==> src/rtl/segment_descriptor_loader_pkg.sv <==
// Shared types for the segment descriptor loader: target/fault encodings,
// descriptor field offsets and the loader state enum.
package segment_descriptor_loader_pkg;

    typedef enum logic [2:0] {
        SEG_CS = 3'd0,
        SEG_SS = 3'd1,
        SEG_DS = 3'd2,
        SEG_ES = 3'd3,
        SEG_FS = 3'd4,
        SEG_GS = 3'd5
    } segment_target_t;

    typedef enum logic [2:0] {
        FAULT_NONE    = 3'd0,
        FAULT_GP      = 3'd1,
        FAULT_NP      = 3'd2,
        FAULT_STACK   = 3'd3,
        FAULT_TIMEOUT = 3'd4
    } fault_code_t;

    typedef enum logic [2:0] {
        ST_IDLE,
        ST_CHECK,
        ST_READ_LO,
        ST_READ_HI,
        ST_VALIDATE,
        ST_COMMIT,
        ST_FAULT
    } loader_state_t;

    // Bit offsets within the assembled 64-bit descriptor {high dword, low dword}.
    localparam int DESC_TYPE_LSB = 40;
    localparam int DESC_S_BIT    = 44;
    localparam int DESC_P_BIT    = 47;

    // Bits within the 4-bit type field.
    localparam int TYPE_CODE_BIT = 3;
    localparam int TYPE_RW_BIT   = 1;

    // One-hot write enable for a segment target; unknown targets enable nothing.
    function automatic logic [5:0] target_onehot(input logic [2:0] target);
        logic [5:0] onehot;
        onehot = 6'b000000;
        case (target)
            3'd0:    onehot = 6'b000001;
            3'd1:    onehot = 6'b000010;
            3'd2:    onehot = 6'b000100;
            3'd3:    onehot = 6'b001000;
            3'd4:    onehot = 6'b010000;
            3'd5:    onehot = 6'b100000;
            default: onehot = 6'b000000;
        endcase
        return onehot;
    endfunction

endpackage

==> src/rtl/segment_descriptor_loader_decode.sv <==
// Pulls the type, S and P fields out of an assembled 64-bit segment descriptor.
module segment_descriptor_loader_decode
    import segment_descriptor_loader_pkg::*;
(
    input  logic [63:0] descriptor,
    output logic [3:0]  desc_type,
    output logic        desc_s,
    output logic        desc_p
);

    // Base, limit, DPL and flag bits are carried through to the segment
    // register untouched; only the access-rights fields matter here.
    logic decode_unused;

    assign desc_type     = descriptor[DESC_TYPE_LSB +: 4];
    assign desc_s        = descriptor[DESC_S_BIT];
    assign desc_p        = descriptor[DESC_P_BIT];
    assign decode_unused = ^{descriptor[39:0], descriptor[46:45], descriptor[63:48]};

endmodule

==> src/rtl/segment_descriptor_loader.sv <==
// Segment-register load sequencer: fetches an 8-byte descriptor from the GDT
// or LDT, validates it and commits selector + descriptor to one segment block.
//
//   state       | meaning
//   ------------+-----------------------------------------------------------
//   ST_IDLE     | ready for a load; selector/target latched on request
//   ST_CHECK    | null-selector handling and table limit check
//   ST_READ_LO  | reading descriptor low dword
//   ST_READ_HI  | reading descriptor high dword
//   ST_VALIDATE | S/type/present checks against the target register
//   ST_COMMIT   | one-cycle write to the target segment register, load_done
//   ST_FAULT    | one-cycle load_fault with code and error code
module segment_descriptor_loader
    import segment_descriptor_loader_pkg::*;
#(
    parameter int unsigned TIMEOUT_CYCLES = 255
) (
    input  logic        clock,
    input  logic        reset,
    input  logic        load_request,
    output logic        load_ready,
    input  logic [15:0] load_selector,
    input  logic [2:0]  load_target,
    input  logic [31:0] gdtr_base,
    input  logic [15:0] gdtr_limit,
    input  logic [31:0] ldtr_base,
    input  logic [15:0] ldtr_limit,
    output logic        mem_read_request,
    output logic [31:0] mem_address,
    input  logic        mem_ready,
    input  logic [31:0] mem_read_data,
    output logic [5:0]  segment_write_enable,
    output logic [15:0] selector_write_data,
    output logic [63:0] descriptor_write_data,
    output logic        load_done,
    output logic        load_fault,
    output logic [2:0]  fault_code,
    output logic [15:0] fault_error_code
);

    // Wait counter is 16 bits wide; larger timeouts saturate.
    localparam int unsigned TIMEOUT_CLAMPED = (TIMEOUT_CYCLES > 65535) ? 65535 : TIMEOUT_CYCLES;
    localparam logic [15:0] TIMEOUT_LOAD    = 16'(TIMEOUT_CLAMPED);
    localparam bit          TIMEOUT_ENABLED = (TIMEOUT_CYCLES != 0);

    loader_state_t   state_q, state_d;
    fault_code_t     fault_q, fault_d;
    logic [15:0]     selector_q;
    segment_target_t target_q;
    logic [31:0]     lo_q, hi_q;
    logic [15:0]     wait_q;

    logic [12:0]     index_w;
    logic            ti_w;
    logic            null_selector;
    logic [31:0]     table_base;
    logic [15:0]     table_limit;
    logic            over_limit;
    logic [31:0]     lo_address, hi_address;
    logic            timeout_hit;
    logic [3:0]      desc_type;
    logic            desc_s, desc_p;
    logic            type_ok;

    assign index_w       = selector_q[15:3];
    assign ti_w          = selector_q[2];
    assign null_selector = (index_w == 13'd0) && !ti_w;
    assign table_base    = ti_w ? ldtr_base  : gdtr_base;
    assign table_limit   = ti_w ? ldtr_limit : gdtr_limit;
    // Last byte of the descriptor must lie inside the table; 17 bits so index 0x1FFF cannot wrap.
    assign over_limit    = {1'b0, index_w, 3'b111} > {1'b0, table_limit};
    assign lo_address    = table_base + {16'h0000, index_w, 3'b000};
    assign hi_address    = lo_address + 32'd4;
    // The counter holds the number of wait cycles left including the current one.
    assign timeout_hit   = TIMEOUT_ENABLED && (wait_q == 16'd1) && !mem_ready;

    segment_descriptor_loader_decode u_decode (
        .descriptor (
            {hi_q, lo_q}
        ),
        .desc_type  (desc_type),
        .desc_s     (desc_s),
        .desc_p     (desc_p)
    );

    // Register state, latched request, fetched dwords and the per-read wait counter.
    always_ff @(posedge clock or posedge reset) begin
        if (reset) begin
            state_q    <= ST_IDLE;
            fault_q    <= FAULT_NONE;
            selector_q <= 16'h0000;
            target_q   <= SEG_CS;
            lo_q       <= 32'h0000_0000;
            hi_q       <= 32'h0000_0000;
            wait_q     <= 16'h0000;
        end else begin
            state_q <= state_d;
            fault_q <= fault_d;
            if (state_q == ST_IDLE && load_request) begin
                selector_q <= load_selector;
                target_q   <= segment_target_t'(load_target);
                lo_q       <= 32'h0000_0000;
                hi_q       <= 32'h0000_0000;
            end
            if (state_q == ST_READ_LO && mem_ready) lo_q <= mem_read_data;
            if (state_q == ST_READ_HI && mem_ready) hi_q <= mem_read_data;
            if (state_d != state_q)   wait_q <= TIMEOUT_LOAD;
            else if (wait_q != 16'd0) wait_q <= wait_q - 16'd1;
        end
    end

    // Descriptor type acceptable for the requested segment register.
    always_comb begin
        type_ok = 1'b0;
        case (target_q)
            SEG_CS:  type_ok = desc_type[TYPE_CODE_BIT];
            SEG_SS:  type_ok = !desc_type[TYPE_CODE_BIT] && desc_type[TYPE_RW_BIT];
            default: type_ok = !desc_type[TYPE_CODE_BIT] || desc_type[TYPE_RW_BIT];
        endcase
    end

    // Next-state, fault classification and state-decoded outputs.
    always_comb begin
        state_d               = state_q;
        fault_d               = fault_q;
        load_ready            = 1'b0;
        mem_read_request      = 1'b0;
        mem_address           = 32'h0000_0000;
        segment_write_enable  = 6'b000000;
        selector_write_data   = 16'h0000;
        descriptor_write_data = 64'h0;
        load_done             = 1'b0;
        load_fault            = 1'b0;
        fault_code            = FAULT_NONE;
        fault_error_code      = 16'h0000;

        case (state_q)
            ST_IDLE: begin
                load_ready = 1'b1;
                fault_d    = FAULT_NONE;
                if (load_request) state_d = ST_CHECK;
            end
            ST_CHECK: begin
                if (null_selector) begin
                    if (target_q == SEG_CS || target_q == SEG_SS) begin
                        state_d = ST_FAULT;
                        fault_d = FAULT_GP;
                    end else begin
                        state_d = ST_COMMIT;
                    end
                end else if (over_limit) begin
                    state_d = ST_FAULT;
                    fault_d = FAULT_GP;
                end else begin
                    state_d = ST_READ_LO;
                end
            end
            ST_READ_LO: begin
                mem_read_request = 1'b1;
                mem_address      = lo_address;
                if (mem_ready) begin
                    state_d = ST_READ_HI;
                end else if (timeout_hit) begin
                    state_d = ST_FAULT;
                    fault_d = FAULT_TIMEOUT;
                end
            end
            ST_READ_HI: begin
                mem_read_request = 1'b1;
                mem_address      = hi_address;
                if (mem_ready) begin
                    state_d = ST_VALIDATE;
                end else if (timeout_hit) begin
                    state_d = ST_FAULT;
                    fault_d = FAULT_TIMEOUT;
                end
            end
            ST_VALIDATE: begin
                if (!desc_s || !type_ok) begin
                    state_d = ST_FAULT;
                    fault_d = FAULT_GP;
                end else if (!desc_p) begin
                    state_d = ST_FAULT;
                    fault_d = (target_q == SEG_SS) ? FAULT_STACK : FAULT_NP;
                end else begin
                    state_d = ST_COMMIT;
                end
            end
            ST_COMMIT: begin
                segment_write_enable  = target_onehot(target_q);
                selector_write_data   = selector_q;
                descriptor_write_data = {hi_q, lo_q};
                load_done             = 1'b1;
                state_d               = ST_IDLE;
            end
            ST_FAULT: begin
                load_fault       = 1'b1;
                fault_code       = fault_q;
                // A null selector has index and TI clear, so this is 0 for it.
                fault_error_code = {selector_q[15:2], 2'b00};
                state_d          = ST_IDLE;
            end
            default: state_d = ST_IDLE;
        endcase
    end

endmodule

==> config.mk <==
export PLATFORM = asap7
export DESIGN_NAME = segment_descriptor_loader
export DESIGN_NICKNAME = d
export VERILOG_FILES = /design/src/rtl/segment_descriptor_loader_pkg.sv /design/src/rtl/segment_descriptor_loader_decode.sv /design/src/rtl/segment_descriptor_loader.sv
export SDC_FILE = /design/constraint.sdc
export NUM_CORES = 1
export LEC_CHECK = 0
export BUFFER_PORTS_ARGS = -buffer_cell BUFx4_ASAP7_75t_R
export CAP_MARGIN = 20
export CORE_AREA = 1 1 14.6 20.2
export CORNER = TC
export DETAILED_ROUTE_END_ITERATION = 7
export DIE_AREA = 0 0 15.6 21.2
export PLACE_DENSITY_LB_ADDON = 0.08
export REMOVE_ABC_BUFFERS = 1
export SLEW_MARGIN = 20
export SYNTH_ARGS = -nofsm -noshare
export SYNTH_HDL_FRONTEND = slang
export SYNTH_SLANG_ARGS = --single-unit
==> constraint.sdc <==
# times in ps, capacitances in fF
create_clock -name clock -period 667 [get_ports clock]
set_clock_uncertainty 15 [all_clocks]
set_input_delay 33.35 -clock clock [delete_from_list [all_inputs] [get_ports clock]]
set_output_delay 33.35 -clock clock [all_outputs]
set_load 5 [all_outputs]
==> flow_metrics.py, run 1 <==
metrics = {
    "run_status": {
        "status": "finished, violations left",
        "violations": "negative setup slack",
    },
    "routing": {
        "ant_nets": 0,
        "drt_wl_total_um": 3810,
        "wl_m3_um": 1940,
        "m2Wirelength_um": 1190,
        "via_count": 12300,
        "avgRoutedWirePerCell_um": 2.20,
        "routed.top_layer": "M7",
        "dr_wl_m4_um": 444,
        "via_per_inst": 7.13,
        "first_pass_iters": 4,
        "drtIter0Drc": 247,
        "drc": 0,
    },
    "clock_tree": {
        "tritoncts": "built",
        "cts_sinks": 105,
        "clk_pin_slew_ps": 33,
        "htree_levels": 3,
        "cts_max_path_buffers": 2,
        "ctsRootBufferMaster": "BUFx4",
        "clk_latency_ps": 69,
        "cts_inserted_buffers": 9,
    },
    "sta": {
        "tns_ps": -88.3,
        "rsz0062_at_grt": "true",
        "timing_hold_violations_final": 0,
        "slew-limit-headroom": 0.280,
        "max_freq_mhz": 1440,
        "setup_viol": 7,
        "slew_violations": 0,
        "fin_crit_ps": 695,
        "fin_crit_sh": 1.04,
        "worstMarginPinSlew_ps": 230,
        "worst_slack_ps": -27.8,
    },
    "finish": {
        "drive_above_1_share": 0.498,
        "finalNetCount": 1738,
        "synthToLayoutAreaGrowth_pct": 36.4,
        "antennaDiodeCount": 0,
        "postLayoutCellArea_um2": 191,
        "final_cells": 1731,
    },
    "placement": {
        "placed_area_um2": 178,
        "portBuffers": 289,
        "dp_cells": 1604,
        "finalWeightedCongestion": 0.632,
        "dp_hpwl_um": 2880,
    },
    "global_route": {
        "grt_pass1_vias": 11900,
        "grt_usage": 0.137,
        "grt_max_degree": 77,
        "grt_first_pass_wirelength_um": 5890,
        "grt_overflow": 0,
    },
    "synthesis": {
        "async_reset_ff_frac": 1.00,
        "synthFlopType": "DFFASRHQNx1",
        "synth.cell_area_um2": 140,
        "yosysSeqAreaShare": 0.284,
        "synth.distinct_cells": 45,
        "yosys_warnings": 1,
        "synth_top_area_share": 0.284,
        "synth.top_cells.by_area": "DFFASRHQNx1, NOR2x1, OA21x2",
        "syn-instance-count": 1083,
        "synth_top_cell_by_area": "DFFASRHQNx1",
        "synth-seq-cells": 105,
        "avgSynthCellArea_um2": 0.129,
    },
    "floorplanning": {
        "fp-row-count": 70,
        "ios": 292,
        "fp.coreArea_um2": 256,
        "die_area_um2": 331,
        "die_height_um": 21.2,
        "die_w_um": 15.6,
        "start_util": 0.547,
    },
    "worst_setup_path": {
        "crit_required_ps": 619,
        "crit_path_end_kind": "primary output",
        "crit_type": "reg -> out",
        "critical_path.max_fanout": 5,
        "start_kind": "flop",
        "crit_arrival_ps": 646,
    },
    "hold_path": {
        "hold_class": "in -> reg",
    },
    "power": {
        "leakage_nw": 164,
        "ir_drop_uv": 4720,
        "powerDensity_nw_per_um2": 10400,
    },
    "job": {
        "cap_violations": 0,
    },
}
==> power by group <==
| group | internal (mW) | switching [mW] | total [mW] |
|---|---|---|---|
| logic | 0.745 | 0.776 | 1.52 |
| registers | 0.268 | 0.0935 | 0.362 |
| clock network | 0.0409 | 0.0680 | 0.109 |
| total | 1.05 | 0.938 | 1.99 |
==> cells in the mapped netlist, types with 19 or more instances <==
master / count
OR2x2: 33
NAND2x1: 47
DFFASRHQNx1: 105
AO21x1: 44
AND3x1: 41
XNOR2x2: 43
OAI21x1: 48
BUFx2: 70
AOI21x1: 34
OA21x2: 82
AND4x1: 30
AO22x1: 38
XOR2x2: 19
OR3x1: 34
INVx1: 38
AND2x2: 86
NOR2x1: 159
==> flip-flops by register name, indices dropped and copies added (netlist names) <==
signal and cells:
hi_q 32, lo_q 32, selector_q 16, wait_q 16, fault_q 3, state_q 3, target_q 3
==> path summary, 6_finish.rpt <==
| path | startpoint | end | slack (ps) | cells after the start |
|---|---|---|---|---|
| worst max-delay path | selector_q[2]$_DFFE_PP0P_ | mem_address[25] | -28 | 18 |
| worst min-delay path | load_target[0] | target_q[0]$_DFFE_PP0P_ | 6 | 4 |
| worst max register to register | selector_q[2]$_DFFE_PP0P_ | wait_q[6]$_DFFE_PP0P_ | 92 | 13 |
| worst min register to register | wait_q[15]$_DFFE_PP0P_ | wait_q[15]$_DFFE_PP0P_ | 42 | 1 |
| max in group asynchronous | reset | hi_q[1]$_DFFE_PP0P_ | 481 | 4 |
| min in group asynchronous | reset | hi_q[7]$_DFFE_PP0P_ | 6 | 3 |
==> metrics by stage <==
stage | hold WS, ps | utilization | power [mW] | setup slack [ps]
floorplan | 27.1 | - | 1.47 | -248
global placement | 43.7 | 0.696 | 1.81 | 27.5
detailed placement | 44.1 | 0.696 | 1.82 | 18.0
CTS | 3.96 | 0.741 | 1.96 | -28.6
global route | 1.34 | 0.746 | 2.06 | -52.0
finish | 5.91 | 0.746 | 1.99 | -27.8
==> metal layers <==
| metal | track usage | up-vias |
|---|---|---|
| M2 | 0.265 | 6612 |
| M3 | 0.293 | 862 |
| M7 | 0.00202 | - |
| M6 | 0 | 2 |
| M5 | 0.0536 | 2 |
| M1 | - | 4690 |
| M4 | 0.0528 | 178 |
==> kinds of logic (layout without fill, tap and decap cells) <==
family          count (synthesis)  count (layout)  synth area share
flops                         105             105             0.284
buf+inv                       114             517            0.0528
simple gates                  484             484             0.321
xor+xnor                       68              68            0.0785
fa+ha+maj                       6               6           0.00614
compound gates                304             304             0.257
other cells                     2             107          0.000625
==> critical path, stage by stage (launching register included) <==
cell and delay (ps):
DFFASRHQNx1 82, AND2x2 33, AOI21x1 17, NOR2x1 17, FAx1 29, BUFx3 28, NOR2x1 9, OA211x2 39
AOI21x1 13, AO21x1 20, AOI221x1 23, OR3x1 37, AND2x2 22, OR5x1 53, OR5x1 53, BUFx3 26
OR4x1 40, NAND2x1 15, BUFx6f 21
==> area by class of cell <==
cell class	instances	area, um^2
clock inverters	5	0.962
flip-flops and latches	105	39.8
clock buffers	11	1.30
multi-input cells	862	93.7
fillers	1331	65.1
tie cells	107	4.68
repair buffers	462	44.7
well taps	140	4.08
inverters	39	1.76
==> cell usage in the layout (no fill, tap or decap), types with 4 or more instances in the layout <==
master,count
XNOR2x2,43
TIEHIx1,105
AND5x1,12
OA31x2,8
OA21x2,82
OR3x1,34
OA22x2,5
BUFx4,282
OAI21x1,48
AND4x1,30
NOR2x1,159
NOR3x1,12
AND2x2,81
DFFASRHQNx1,105
AO21x1,44
XOR2x2,19
XNOR2x1,6
OR2x2,33
AO211x2,5
INVx1,36
OR5x1,9
OA211x2,15
NAND2x1,47
AO221x1,4
AOI211x1,9
AND3x1,39
OR4x1,15
MAJx2,5
BUFx2,98
BUFx3,66
AND2x4,5
BUFx6f,20
AO22x1,37
AOI21x1,34
OAI22x1,5
==> what timing repair did <==
action,CTS,global route
gates resized for setup,28,21
setup buffers,12,0
hold endpoints to repair,106,0
hold buffers,98,0
gates cloned,1,0
pin swaps,24,7
setup endpoints to repair,16,18
No activity file was read; power rests on OpenSTA's default activity.
==> run 2, diff against run 1 <==
Settings changed: BUFFER_PORTS_ARGS -buffer_cell BUFx4_ASAP7_75t_R to default, CORE_AREA 1 1 14.6 20.2 to 1 1 14.1 19.4, DIE_AREA 0 0 15.6 21.2 to 0 0 15.1 20.4, DONT_BUFFER_PORTS from default to 1, PLACE_DENSITY_LB_ADDON 0.08 to 0.12.
==> run 2 against run 1 <==
Compared with the run above: the run now ends clean; combinational power fell by 8%; core utilization fell by 4.4 points; sequential share of layout area rose by 3.2 points; clock power fell by 9%; worst setup slack improved by 29 ps; register-to-register slack improved by 23 ps; fmax rose by 4.3%; total power fell by 6.5%; global-route usage rose by 0.37 points; critical path depth fell by 4; non-clock buffer count fell by 201; largest power group unchanged.
==> flow_metrics.py, run 2 (same netlist as run 1, synthesis figures left out) <==
metrics = {
    "clock_tree": {
        "tritoncts": "built",
        "clk_latency_ps": 68,
        "cts_inserted_buffers": 9,
        "cts_sinks": 105,
        "cts_max_path_buffers": 2,
        "ctsRootBufferMaster": "BUFx4",
        "clk_pin_slew_ps": 31,
        "htree_levels": 3,
    },
    "floorplanning": {
        "die_area_um2": 308,
        "die_height_um": 20.4,
        "fp-row-count": 67,
        "ios": 292,
        "fp.coreArea_um2": 236,
        "start_util": 0.593,
        "die_w_um": 15.1,
    },
    "finish": {
        "mostFrequentLayoutCells": "BUFx2, NOR2x1, DFFASRHQNx1, TIEHIx1, AND2x2",
        "synthToLayoutAreaGrowth_pct": 18.4,
        "final_common_cell": "BUFx2",
        "top_regs": "hi_q: 32 flops, lo_q: 32 flops",
        "final_cells": 1524,
        "drive_above_1_share": 0.424,
        "antennaDiodeCount": 0,
        "finalNetCount": 1537,
    },
    "global_route": {
        "grt_overflow": 0,
        "grt_usage": 0.140,
        "grt_pass1_vias": 10800,
        "grt_max_degree": 77,
        "grt_first_pass_wirelength_um": 5560,
    },
    "worst_setup_path": {
        "crit_arrival_ps": 618,
        "crit_path_end_kind": "primary output",
        "crit_type": "reg -> out",
        "crit_required_ps": 619,
        "r2r_slack_ps": 114,
        "rr_worst_depth": 14,
        "reg2reg_to": "wait_q[7]$_DFFE_PP0P_",
        "r2r_start": "selector_q[2]$_DFFE_PP0P_",
        "start_kind": "flop",
        "critical_path.max_fanout": 10,
    },
    "routing": {
        "drt_wl_total_um": 3660,
        "via_count": 11700,
        "wl_m3_um": 1860,
        "first_pass_iters": 4,
        "ant_nets": 0,
        "drc": 0,
        "avgRoutedWirePerCell_um": 2.40,
        "m2Wirelength_um": 1130,
        "dr_wl_m4_um": 491,
        "drtIter0Drc": 270,
        "via_per_inst": 7.66,
    },
    "power": {
        "p_seq_frac": 0.195,
        "p_comb_frac": 0.752,
        "switchingPower_mw": 0.911,
        "ir_drop_uv": 3290,
        "totalPowerFinal_mw": 1.86,
        "powerDensity_nw_per_um2": 11200,
        "swShare": 0.489,
        "p_clk_frac": 0.053,
        "leakage_nw": 119,
        "p_int_mw": 0.952,
    },
    "hold_path": {
        "holdPathEnd": "lo_q[14]$_DFFE_PP0P_",
        "hp-start": "mem_read_data[14]",
        "whs_path_depth": 4,
        "hold_class": "in -> reg",
    },
    "placement": {
        "finalWeightedCongestion": 0.640,
        "portBuffers": 0,
        "post-place-ws_ps": 19.7,
        "dp_cells": 1271,
        "dp_hpwl_um": 2600,
    },
    "sta": {
        "slew-limit-headroom": 0.242,
        "worst_slack_ps": 1.10,
        "max_freq_mhz": 1500,
        "holdWs_ps": 3.30,
        "setup_viol": 0,
        "fin_crit_ps": 666,
        "worstMarginPinSlew_ps": 243,
        "fin_crit_sh": 0.998,
        "timing_hold_violations_final": 0,
        "slew_violations": 0,
        "rsz0062_at_grt": "true",
    },
    "job": {
        "cap_violations": 0,
    },
    "run_status": {
        "status": "complete, no violations",
    },
}
## run 2: repair_timing
| action | in CTS | in global routing |
|---|---|---|
| endpoints found under the setup margin | 14 | 12 |
| hold buffers | 192 | 16 |
| setup buffers | 15 | 9 |
| pin swaps | 21 | 18 |
| resized for setup | 12 | 5 |
| hold endpoints to repair | 145 | 25 |
| gates cloned | 2 | 1 |
## run 2: how the worst max path moves through the flow
stage | startpoint | end | slack, ps | cells after the start
after floorplan | selector_q[2]$_DFFE_PP0P_ | mem_address[31] | -248 | 13
after global placement | selector_q[2]$_DFFE_PP0P_ | mem_address[31] | 29 | 16
after detailed placement | selector_q[2]$_DFFE_PP0P_ | mem_address[31] | 20 | 16
after CTS | selector_q[2]$_DFFE_PP0P_ | mem_address[30] | 1 | 18
after global routing | selector_q[2]$_DFFE_PP0P_ | mem_address[31] | -22 | 17
final | selector_q[2]$_DFFE_PP0P_ | mem_address[31] | 1 | 14
## run 2: stage by stage
stage	setup TNS, ps	util	cell area (um^2)
6_report	0	0.701	166
5_1_grt	-79.4	0.701	166
4_1_cts	0	0.689	163
3_5_place_dp	0	0.614	145
3_3_place_gp	0	0.614	145
2_1_floorplan	-5962	-	139
## run 2: critical path, stage by stage (launching register included)
cell,delay (ps)
DFFASRHQNx1,64
BUFx6f,25
BUFx3,20
BUFx4,34
AND2x2,27
AOI21x1,16
XNOR2x2,41
OR4x1,44
NOR2x1,14
AO211x2,47
AOI21x1,35
OR3x1,39
OR5x1,60
OR5x1,43
AO21x2,35
## run 2: power groups by stage
stage          logic (mW)  registers (mW)  clock network [mW]
2_1_floorplan        1.09           0.380                   0
3_3_place_gp         1.25           0.365                   0
3_5_place_dp         1.26           0.365                   0
4_1_cts              1.36           0.360              0.0998
5_1_grt              1.45           0.367               0.104
6_report             1.40           0.363              0.0995
## run 2: area by class of cell
type / count / area (um^2)
clock buffers: 13 / 1.31
clock inverters: 3 / 0.496
fillers: 1251 / 70.6
inverters: 39 / 1.76
multi-input cells: 862 / 93.2
flip-flops and latches: 105 / 39.8
well taps: 134 / 3.91
tie cells: 107 / 4.68
repair buffers: 261 / 20.7
## run 2: per-layer routing
| layer | global-route usage | up-vias | share of wire |
|---|---|---|---|
| M7 | 0 | - | 0 |
| M6 | 0 | 0 | 0 |
| M5 | 0.0484 | 0 | 0.051 |
| M4 | 0.0565 | 179 | 0.13 |
| M3 | 0.297 | 969 | 0.51 |
| M2 | 0.283 | 6235 | 0.31 |
| M1 | - | 4288 | - |
